File: config.mk
export PLATFORM = ihp-sg13g2
export DESIGN_NAME = bool_sweep
export DESIGN_NICKNAME = d
export VERILOG_FILES = /design/src/rtl/bool_pkg.sv /design/src/rtl/bool_func.sv /design/src/rtl/bool_sweep.sv
export SDC_FILE = /design/constraint.sdc
export NUM_CORES = 1
export LEC_CHECK = 0
export ABC_AREA = 1
export BUFFER_PORTS_ARGS = -buffer_cell sg13g2_buf_2
export CAP_MARGIN = 15
export CORE_MARGIN = 24
export CORE_UTILIZATION = 25
export DETAILED_ROUTE_END_ITERATION = 7
export PLACE_DENSITY_LB_ADDON = 0.15
export SYNTH_ARGS = -nofsm -noshare
export SYNTH_HDL_FRONTEND = slang
export SYNTH_SLANG_ARGS = --single-unit
export TNS_END_PERCENT = 5
File: constraint.sdc
create_clock -name clk -period 2.5 [get_ports clk]
set_clock_uncertainty 0.1 [all_clocks]
set_input_delay 0.5 -clock clk [delete_from_list [all_inputs] [get_ports clk]]
set_output_delay 0.5 -clock clk [all_outputs]
set_load 0.05 [all_outputs]
File: src/rtl/bool_pkg.sv
// bool_pkg: shared mode encodings, FSM state type and legal range of N for bool_sweep.
// Rev 1.0
`default_nettype none

package bool_pkg;

   localparam int N_MIN = 2;
   localparam int N_MAX = 6;

   localparam logic [1:0] MODE_NAND_Z = 2'd0;
   localparam logic [1:0] MODE_AND    = 2'd1;
   localparam logic [1:0] MODE_OR     = 2'd2;
   localparam logic [1:0] MODE_XOR    = 2'd3;

   typedef enum logic [1:0] {
      IDLE = 2'd0,
      RUN  = 2'd1,
      DONE = 2'd2
   } state_t;

endpackage

`default_nettype wire

File: src/rtl/bool_func.sv
// bool_func: combinational evaluation of the selected Boolean function over an N-bit vector.
// Rev 1.0
`default_nettype none

module bool_func
   import bool_pkg::*;
#(
   parameter int N = 3
) (
   input  logic [1:0]   mode,
   input  logic [N-1:0] vec,
   output logic         s
);

   always_comb begin
      s = 1'b0;
      case (mode)
         // z gated by the NAND of every higher-order operand
         MODE_NAND_Z: s = vec[0] & ~(&vec[N-1:1]);
         MODE_AND:    s = &vec;
         MODE_OR:     s = |vec;
         MODE_XOR:    s = ^vec;
         default:     s = 1'b0;
      endcase
   end

endmodule

`default_nettype wire

File: src/rtl/bool_sweep.sv
// bool_sweep: walks every N-bit input vector once, building the truth table and a count of true rows.
// Rev 1.0
`default_nettype none

module bool_sweep
   import bool_pkg::*;
#(
   parameter int N = 3
) (
   input  logic              clk,
   input  logic              rst_n,
   input  logic              start,
   input  logic [1:0]        mode,
   output logic [N-1:0]      vec,
   output logic              s,
   output logic              valid,
   output logic              busy,
   output logic              done,
   output logic [N:0]        ones,
   output logic [(1<<N)-1:0] mask
);

   localparam logic [N-1:0] VEC_ONE = {{(N-1){1'b0}}, 1'b1};

   state_t     state;
   state_t     state_next;
   logic [1:0] mode_latched;
   logic       last_row;

   assign last_row = &vec;

   bool_func #(.N(N)) u_func (
      .mode (mode_latched),
      .vec  (vec),
      .s    (s)
   );

   always_ff @(posedge clk or negedge rst_n) begin
      if (!rst_n) begin
         state <= IDLE;
      end else begin
         state <= state_next;
      end
   end

   always_comb begin
      state_next = state;
      case (state)
         IDLE:    if (start) state_next = RUN;
         RUN:     if (last_row) state_next = DONE;
         DONE:    state_next = IDLE;
         default: state_next = IDLE;
      endcase
   end

   always_ff @(posedge clk or negedge rst_n) begin
      if (!rst_n) begin
         vec          <= '0;
         ones         <= '0;
         mask         <= '0;
         mode_latched <= MODE_NAND_Z;
      end else begin
         case (state)
            IDLE: begin
               if (start) begin
                  vec          <= '0;
                  ones         <= '0;
                  mask         <= '0;
                  mode_latched <= mode;
               end
            end
            RUN: begin
               mask[vec] <= s;
               ones      <= ones + {{N{1'b0}}, s};
               // vec parks on the final row so the result stays readable afterwards
               if (!last_row) begin
                  vec <= vec + VEC_ONE;
               end
            end
            default: ;
         endcase
      end
   end

   assign valid = (state == RUN);
   assign busy  = (state != IDLE);
   assign done  = (state == DONE);

endmodule

`default_nettype wire
**Word-level counts from Yosys, hierarchy flattened**

Cells that the tools add are included.

- Register bits after elaboration: 19
- Word-level logic and storage cells: 46
- Input port bits: 5

- Reductions and logical operators: 13
- Equal/unequal tests: 8
- Add/sub/neg operators: 2
- Bitwise gates (word level): 2
- $lt $le $gt $ge: 2
- Muxes and demuxes: 14

Operators by type and width:

| kind | count |
|---|---|
| 8-bit case mux with 2 select lines | 1 |
| 8-bit bitwise mux | 1 |
| 8-bit 2-to-1 mux | 1 |
| 4-bit case mux with 2 select lines | 1 |
| 2-bit AND reduction | 4 |
| 2-bit equality test, second input constant | 3 |
| 3-bit 2-to-1 mux | 2 |
| 3-bit case mux with 2 select lines | 1 |
| 3-bit AND reduction | 2 |
| 4-bit by 1-bit adder with 4-bit output | 1 |
| 2-bit by 1-bit equality test with 1-bit output, second input constant | 2 |
| 2-bit logical NOT | 2 |
| 3-bit by 4-bit less-than comparator with 1-bit output, second input constant | 1 |
| 2-bit 2-to-1 mux | 2 |
| 4-bit 2-to-1 mux | 1 |
| 2-bit != test, second input constant | 2 |
| 1-bit case mux with 4 select lines | 1 |
| 2-bit case mux with 2 select lines | 1 |
| 2-bit nonzero test | 2 |
| 3-bit by 1-bit adder with 3-bit output, second input constant | 1 |
| 1-bit demux with 3-bit select | 1 |
| 3-bit by 1-bit >= comparator with 1-bit output, second input constant | 1 |
| 3-bit OR reduction | 1 |
| 3-bit XOR reduction | 1 |
| other kinds (5) | 5 |

**Longest topological paths before layout**

Gate-level depths: netlist (run 1).

- Depth in word-level cells: 6
- Gate-level depth with buffers: 9
- Depth with buffers taken out: 9

**By module**

Synthesis (run 1) repeated with hierarchy kept, for this count alone.

- Cell total of the unflattened synthesis: 116
- Area, all modules: 1787.2 um2

Modules (own cells, without submodules):

| module | cells an instance | times used | sequential area each (um2) | area each (um2) |
|---|---|---|---|---|
| bool_sweep | 102 | 1 | 930.8 | 1658.4 |
| bool_func | 14 | 1 | 0.0 | 128.8 |

**Worst setup path before layout (run 1)**

Ideal clock, no wire load.

- Path kind: flip-flop to output port
- Start: reg vec[1]
- End: out s
- Path buffers: 0
- Slack: 1.037 ns
- Cell stages (with the launch flop): 6
- Arrival time: 0.863 ns
- Cells stage by stage: dfrbpq_1 nand2_1 nand2_1 nand3_1 nand2_2 nand2_2

- Cells in the longest elaborated chain, start to end: 4

Ends and longest elaborated chain:

| item | line | text |
|---|---|---|
| from (decl) | bool_sweep.sv:14 | `output logic [N-1:0] vec,` |
| from (signal assigned) | bool_sweep.sv:77 | `vec <= vec + VEC_ONE;` |
| 2-bit AND reduction | bool_func.sv:19 | `MODE_NAND_Z: s = vec[0] & ~(&vec[N-1:1]);` |
| 1-bit NOT | bool_func.sv:19 |  |
| 1-bit AND | bool_func.sv:19 |  |
| 1-bit case mux with 4 select lines * | bool_func.sv:17 | `case (mode)` |
| to (decl) | bool_sweep.sv:15 | `output logic s,` |

Every way passes the cells marked *; elsewhere a longest branch is shown, timed or not.

**Worst setup path after layout (run 1)**

Same ends and word-level chain as after synthesis.

==> results of run 1 <==
-- Yosys cell counts, drive strengths merged --
| master | number | share of area |
|---|---|---|
| nand3 | 17 | 0.095 |
| nor2 | 10 | 0.054 |
| o21ai | 12 | 0.067 |
| nor3 | 1 | 0.0056 |
| nand3b | 2 | 0.016 |
| inv | 16 | 0.064 |
| dfrbpq | 18 | 0.54 |
| a21oi | 6 | 0.033 |
| nand2 | 19 | 0.094 |
| a21o | 1 | 0.0078 |
| nor2b | 2 | 0.013 |
| tielo | 1 | 0.0045 |
| buf | 1 | 0.0045 |
-- metal layers --
layer   up-vias  track usage  wire length [um]
Metal2      375       0.0662              1670
Metal3        2       0.0597              1820
Metal1      422            -                 -
Metal4        0            0                 7
Metal5        -            0                 0
-- power groups by stage --
stage	clock (mW)	combinational, mW	sequential (mW)
detailed placement	0	0.678	0.631
floorplan	0	0.354	0.755
CTS	0.151	0.683	0.627
global placement	0	0.679	0.629
finish	0.147	0.669	0.626
global route	0.161	0.746	0.638
-- through the flow --
stage / setup WS (ns) / instances / cell area [um^2]
after floorplan: 1.04 / 106 / 1630
after global placement: 1.01 / 130 / 1840
after detailed placement: 1.01 / 130 / 1840
after CTS: 0.782 / 137 / 1920
after global routing: 0.687 / 137 / 1920
final: 0.803 / 137 / 1920
-- registers in the layout (all words and copies together), names as in the netlist --
register and cells:
mask 7, ones 4, vec 3, mode_latched 2
state 2
-- worst paths after layout --
path                       cells after the start                  from                     endpoint  slack, ns
setup / recovery                               6    vec[1]$_DFFE_PN0P_                            s       0.80
hold / removal                                 1   ones[3]$_DFFE_PN0P_          ones[3]$_DFFE_PN0P_       0.19
setup reg to reg                               7  state[0]$_DFFE_PN0P_          mask[7]$_DFFE_PN0P_       1.33
hold reg to reg                                1   ones[3]$_DFFE_PN0P_          ones[3]$_DFFE_PN0P_       0.19
max in group asynchronous                      2                 rst_n  mode_latched[0]$_DFFE_PN0P_       1.59
min in group asynchronous                      1                 rst_n          mask[1]$_DFFE_PN0P_       0.40
-- cells by family after synthesis --
kind of cell    share of synthesized area
buf+inv                            0.0681
flops                               0.542
simple gates                        0.277
compound gates                      0.108
other cells                       0.00446
-- critical path: stages, from the launching register on --
cell	delay (ns)
dfrbpq_1	0.28
nand2_1	0.10
nand2_1	0.06
nand3_1	0.11
nand2_2	0.06
nand2_2	0.12
buf_2	0.17
-- layout make-up --
cell class                      instances  area, um^2  area share
Clock buffer                            5        72.6      0.0377
Clock inverter                          2        10.9     0.00566
Inverter                               16         103      0.0538
Multi-Input combinational cell         70         626       0.325
Sequential cell                        18         882       0.458
Tie cell                                1        7.26     0.00377
Timing Repair Buffer                   25         221       0.115
==> impl_metrics.json, run 1 <==
{
  "tapCellCount": 0,
  "ant_nets": 0,
  "track_usage": 0.0314,
  "numClockSinks": 18,
  "cts_max_level": 2,
  "p_total_mw": 1.44,
  "path_max_fanout": 8,
  "syn_to_final_growth_pct": 18.3,
  "swShare": 0.429,
  "rsz0062_at_grt": "false",
  "internal_power_mw": 0.823,
  "io_pins": 24,
  "dr_total_vias": 799,
  "hold_viol_final": 0,
  "clockRootBuffer": "buf_4",
  "ir_worst_vdd_mv": 2.86,
  "diodes": 0,
  "totalWireLength_um": 3490,
  "syn_inst": 106,
  "layout.nets": 142,
  "drv_fanout": 0,
  "drive_gt1_frac": 0.299,
  "end_kind": "primary output",
  "path_clk_slew_ns": 0.04,
  "numPortBuffers": 22,
  "final_util": 0.315,
  "ys_ff_latch": 18,
  "mostFrequentLayoutCells": "22 x buf_2, 18 x dfrbpq_1, 17 x nand3_1",
  "status": "completed",
  "final_common_cell": "buf_2",
  "p_seq_frac": 0.434,
  "drc": 0,
  "start_util": 0.267,
  "slew_headroom": 0.900,
  "die_x_um": 129,
  "worstMarginPinSlew_ns": 0.252,
  "netlist_area_um2": 1630,
  "hold-worst-slack_ns": 0.188,
  "globalRouteOverflowTotal": 0,
  "p_clk_frac": 0.102,
  "synth.avg_cell_area_um2": 15.3,
  "vias_per_cell": 5.83,
  "dieHeight_um": 129,
  "grt_pass1_wl_um": 5520,
  "fill_cells": 429,
  "critPathKind": "flip-flop to primary output",
  "worst_setup_path_start_kind": "flip-flop",
  "seq_area_frac_synth": 0.542,
  "grt_max_degree": 9,
  "hold_path.class": "flip-flop to flip-flop",
  "wl_per_cell_um": 25.5,
  "arrival_ns": 1.10,
  "post-cts-setup-buffers": 0,
  "crit_required_ns": 1.90,
  "cts_hold_buf": 0,
  "postCtsResizedCells": 0,
  "antenna_found_initial": 0,
  "power.switching_mw": 0.618,
  "cts-buffers-inserted": 5,
  "first_pass_iters": 4,
  "synth_cell_types": 18,
  "synth_warnings": 1,
  "layout_min_cycle_time_ns": 1.70,
  "period_share": 0.679,
  "synth_fp_nets": 111,
  "setup_violations": 0,
  "clk_latency_ns": 0.19,
  "p_per_area_nw_per_um2": 750,
  "power.leakage_nw": 265,
  "die-area_um2": 16500,
  "drtIter0Drc": 37,
  "rows": 20,
  "tns_ns": 0,
  "max-cap-violations": 0,
  "finalMaxSlewViolations": 0,
  "dp_hpwl_um": 2730,
  "clockBufferDepth": 2,
  "core_um2": 6100,
  "max_freq_mhz": 589,
  "gp_congestion": 0.488,
  "cts_tree": "done",
  "comb_power_share": 0.464,
  "grt_pass1_vias": 875
}
No activity file was read; power rests on OpenSTA's default activity.
==> inputs of run 2 (changes only) <==
clock period = 1.62 ns   (was 2.5 ns; I/O delays follow)
==> run 2 against run 1 <==
  * Utilization barely moved
  * Critical path type unchanged
  * Die area unchanged
  * Largest cell class unchanged
  * Via count shrank 2.1%
  * Critical path depth stayed put
==> impl_metrics.json, run 2 (synthesis gave the netlist of run 1 again) <==
{
  "drv_fanout": 0,
  "cts_tree": "done",
  "start_util": 0.267,
  "top_regs": "mask: 7 flops, ones: 4 flops, vec: 3 flops",
  "layout.nets": 142,
  "wl_metal3_um": 1650,
  "r2r-end": "mask[7]$_DFFE_PN0P_",
  "arrival_ns": 1.06,
  "end_kind": "primary output",
  "worst_setup_path_start_kind": "flip-flop",
  "regMostFlops": "mask",
  "max-cap-violations": 0,
  "drc": 0,
  "path_max_fanout": 7,
  "die-area_um2": 16500,
  "cts-buffers-inserted": 5,
  "tapCellCount": 0,
  "min_to": "ones[3]$_DFFE_PN0P_",
  "hp-start": "ones[3]$_DFFE_PN0P_",
  "crit_required_ns": 1.20,
  "hold_viol_final": 0,
  "rows": 20,
  "place_ws_ns": 0.324,
  "mostFrequentLayoutCells": "22 x buf_2, 17 x nand3_1, 17 x dfrbpq_1",
  "drtIter0Drc": 24,
  "clockBufferDepth": 2,
  "tns_ns": 0,
  "worstMarginPinSlew_ns": 0.223,
  "final_common_cell": "buf_2",
  "setup_violations": 0,
  "regArea_um2": 884,
  "io_pins": 24,
  "post-cts-setup-buffers": 0,
  "hold_path.class": "flip-flop to flip-flop",
  "wl_per_cell_um": 24.5,
  "numClockSinks": 18,
  "vias_per_cell": 5.71,
  "cts_max_level": 2,
  "dp_hpwl_um": 2690,
  "top_usage_layer": "Metal2",
  "globalRouteOverflowTotal": 0,
  "final_util": 0.316,
  "diodes": 0,
  "metal4_length_um": 9,
  "path_clk_slew_ns": 0.04,
  "clk_latency_ns": 0.19,
  "critPathKind": "flip-flop to primary output",
  "gp_congestion": 0.488,
  "drive_gt1_frac": 0.307,
  "slew_headroom": 0.911,
  "antenna_found_initial": 0,
  "post_dp_cell_area_um2": 1840,
  "totalWireLength_um": 3360,
  "r2r_slack_ns": 0.43,
  "clockRootBuffer": "buf_4",
  "status": "completed",
  "metal2_usage": 0.0673,
  "dr_total_vias": 782,
  "reg2reg_from": "state[0]$_DFFE_PN0P_",
  "core_um2": 6100,
  "track_usage": 0.0301,
  "finalMaxSlewViolations": 0,
  "p_per_area_nw_per_um2": 1150,
  "grt_pass1_wl_um": 5240,
  "whs_path_depth": 1,
  "dieHeight_um": 129,
  "groute.layer.metal3.usage": 0.0542,
  "layout_min_cycle_time_ns": 1.48,
  "grt_max_degree": 9,
  "wl_metal2_um": 1700,
  "numPortBuffers": 22,
  "syn_to_final_growth_pct": 18.4,
  "grt_pass1_vias": 829,
  "fin_area_um2": 1930,
  "period_share": 0.916,
  "grtUsagemetal4": 0,
  "rsz0062_at_grt": "false",
  "multi_input_area_um2": 626,
  "largest_register_ffs": 7,
  "ir_worst_vdd_mv": 8.83,
  "hold-worst-slack_ns": 0.188,
  "ant_nets": 0,
  "setup_ws_ns": 0.136,
  "max_freq_mhz": 674,
  "die_x_um": 129,
  "first_pass_iters": 4,
  "fill_cells": 415,
  "rr_worst_depth": 7,
  "power.leakage_nw": 268
}
==> run 2: layout make-up <==
| cell class | count | area share |
|---|---|---|
| Multi-Input combinational cell | 70 | 0.325 |
| Clock inverter | 2 | 0.00566 |
| Clock buffer | 5 | 0.0377 |
| Tie cell | 1 | 0.00377 |
| Timing Repair Buffer | 25 | 0.115 |
| Inverter | 16 | 0.0537 |
| Sequential cell | 18 | 0.459 |
==> run 2: stage by stage <==
step,power (mW),std cells
2_1_floorplan,1.71,106
3_3_place_gp,2.02,130
3_5_place_dp,2.02,130
4_1_cts,2.24,137
5_1_grt,2.38,137
6_report,2.22,137
==> run 2: layer usage <==
layer,up-vias,part of all wire
Metal1,424,-
Metal2,356,0.51
Metal3,2,0.49
Metal4,0,0.0027
Metal5,-,0
==> run 2: worst max path at each step <==
stage                             from  end  slack (ns)
CTS                 vec[1]$_DFFE_PN0P_    s        0.11
detailed placement  vec[1]$_DFFE_PN0P_    s        0.32
floorplan           vec[1]$_DFFE_PN0P_    s        0.33
global placement    vec[1]$_DFFE_PN0P_    s        0.31
global route        vec[0]$_DFFE_PN0P_    s        0.01
finish              vec[2]$_DFFE_PN0P_    s        0.14
==> run 2: worst max-delay path, stage by stage, from the launching register on <==
cell and delay [ns]:
dfrbpq_1 0.25, inv_2 0.09, nand2_1 0.07, nand3_1 0.10, nand2_2 0.06, nand2_2 0.12, buf_2 0.18
==> run 2: what timing repair did <==
action,4_1_cts,5_1_grt
hold buffers,0,0
gates resized for setup,0,1
setup endpoints to repair,0,1
==> run 2: report_power, final <==
group,total [mW],internal [mW],switching [mW]
logic,1.03,0.289,0.741
registers,0.968,0.868,0.100
clock network,0.221,0.117,0.104
total,2.22,1.27,0.945
==> inputs of run 3 (changes only) <==
MAX_ROUTING_LAYER = Metal4   (was default)
clock period = 1.8 ns   (was 1.62 ns; I/O delays follow)
==> run 3 against run 2 <==
  * Sequential share of layout area down 0.051 points
  * Total power down 9.7%
  * Global-route usage up 1.2 points
  * Clock-buffer cell count unchanged
  * Sequential cell count unchanged
==> impl_metrics.json, run 3 (synthesis gave the netlist of run 1 again) <==
{
  "critPathKind": "flip-flop to primary output",
  "period_share": 0.855,
  "mostFrequentLayoutCells": "22 x buf_2, 18 x dfrbpq_1, 17 x nand3_1",
  "globalRouteOverflowTotal": 0,
  "cts-buffers-inserted": 5,
  "cts_hold_buf": 0,
  "syn_to_final_growth_pct": 18.3,
  "track_usage": 0.0424,
  "ir_worst_vdd_mv": 7.83,
  "power.leakage_nw": 267,
  "finalMaxSlewViolations": 0,
  "postCtsResizedCells": 0,
  "die-area_um2": 16500,
  "die_x_um": 129,
  "post-cts-setup-buffers": 0,
  "clk_latency_ns": 0.19,
  "arrival_ns": 1.08,
  "max_freq_mhz": 650,
  "dp_cells": 130,
  "hold_path.class": "flip-flop to flip-flop",
  "dp_hpwl_um": 2700,
  "grt_pass1_wl_um": 5300,
  "fill_cells": 417,
  "crit_required_ns": 1.34,
  "start_util": 0.267,
  "first_pass_iters": 4,
  "gp_congestion": 0.581,
  "core_um2": 6100,
  "drc": 0,
  "crit_chain": "nand3_1 -> nand3_1 -> nand2_2 -> nand2_2 -> buf_2",
  "layout.nets": 142,
  "path_max_fanout": 8,
  "p_total_mw": 2.00,
  "numPortBuffers": 22,
  "post_dp_cell_area_um2": 1840,
  "numClockSinks": 18,
  "metal4_length_um": 15,
  "regMostFlops": "mask",
  "antenna_found_initial": 0,
  "totalWireLength_um": 3480,
  "grt_max_degree": 9,
  "tns_ns": 0,
  "setup_violations": 0,
  "dr_total_vias": 784,
  "cts_tree": "done",
  "clockBufferDepth": 2,
  "p_per_area_nw_per_um2": 1040,
  "io_pins": 24,
  "max-cap-violations": 0,
  "drv_fanout": 0,
  "end_kind": "primary output",
  "fin_area_um2": 1920,
  "cts_max_level": 2,
  "path_clk_slew_ns": 0.04,
  "crit_slowest_cell": "dfrbpq_1",
  "wl_metal2_um": 1750,
  "largest_register_ffs": 7,
  "drive_gt1_frac": 0.299,
  "final_common_cell": "buf_2",
  "worst_setup_path_start_kind": "flip-flop",
  "final_util": 0.315,
  "clockRootBuffer": "buf_4",
  "wl_per_cell_um": 25.4,
  "vias_per_cell": 5.72,
  "hold_viol_final": 0,
  "rows": 20,
  "finalNonFillerCells": 137,
  "cp_slowest_stage_delay_ns": 0.27,
  "rsz0062_at_grt": "false",
  "top_regs": "mask: 7 flops, ones: 4 flops, vec: 3 flops",
  "diodes": 0,
  "drtIter0Drc": 23,
  "worstMarginPinSlew_ns": 0.250,
  "wl_metal3_um": 1710,
  "grt_pass1_vias": 858,
  "slew_headroom": 0.900,
  "status": "completed",
  "tapCellCount": 0,
  "dieHeight_um": 129,
  "cp_num_buf_inv": 1,
  "ant_nets": 0,
  "layout_min_cycle_time_ns": 1.54,
  "crit_family": "simple AND/OR/NAND/NOR gates"
}
==> run 3: final cells by class <==
class / instances / area [um^2] / area share
Tie cell: 1 / 7.26 / 0.00377
Multi-Input combinational cell: 70 / 626 / 0.325
Clock inverter: 2 / 10.9 / 0.00566
Clock buffer: 5 / 72.6 / 0.0377
Inverter: 16 / 103 / 0.0538
Sequential cell: 18 / 882 / 0.458
Timing Repair Buffer: 25 / 221 / 0.115
==> run 3: worst register-to-register path, stage by stage, from the launching register on <==
cell and delay (ns):
dfrbpq_1 0.22, inv_4 0.04, nor2_2 0.18, nor2_2 0.15
inv_2 0.10, buf_1 0.14, nand2_2 0.07, a21oi_1 0.08
==> run 3: metrics by stage <==
step / hold slack, ns / setup slack (ns)
finish: 0.192 / 0.261
global route: 0.213 / 0.128
CTS: 0.197 / 0.259
detailed placement: 0.185 / 0.469
global placement: 0.176 / 0.460
floorplan: 0.190 / 0.477
==> run 3: worst paths after layout <==
check,startpoint,endpoint,slack (ns),cells after the start
setup / recovery,vec[1]$_DFFE_PN0P_,s,0.26,5
hold / removal,ones[3]$_DFFE_PN0P_,ones[3]$_DFFE_PN0P_,0.19,1
setup reg to reg,state[0]$_DFFE_PN0P_,ones[2]$_DFFE_PN0P_,0.59,7
hold reg to reg,ones[3]$_DFFE_PN0P_,ones[3]$_DFFE_PN0P_,0.19,1
max in group asynchronous,rst_n,mask[3]$_DFFE_PN0P_,1.01,2
min in group asynchronous,rst_n,vec[2]$_DFFE_PN0P_,0.27,1
==> run 3: per-layer routing <==
metal | global-route usage | part of all wire
Metal4 | 0 | 0.0043
Metal2 | 0.0679 | 0.50
Metal5 | - | 0
Metal3 | 0.0553 | 0.49
==> run 3: report_power, final <==
part	internal (mW)	switching, mW	total (mW)
sequential	0.778	0.0868	0.865
clock	0.105	0.0942	0.200
combinational	0.260	0.679	0.939
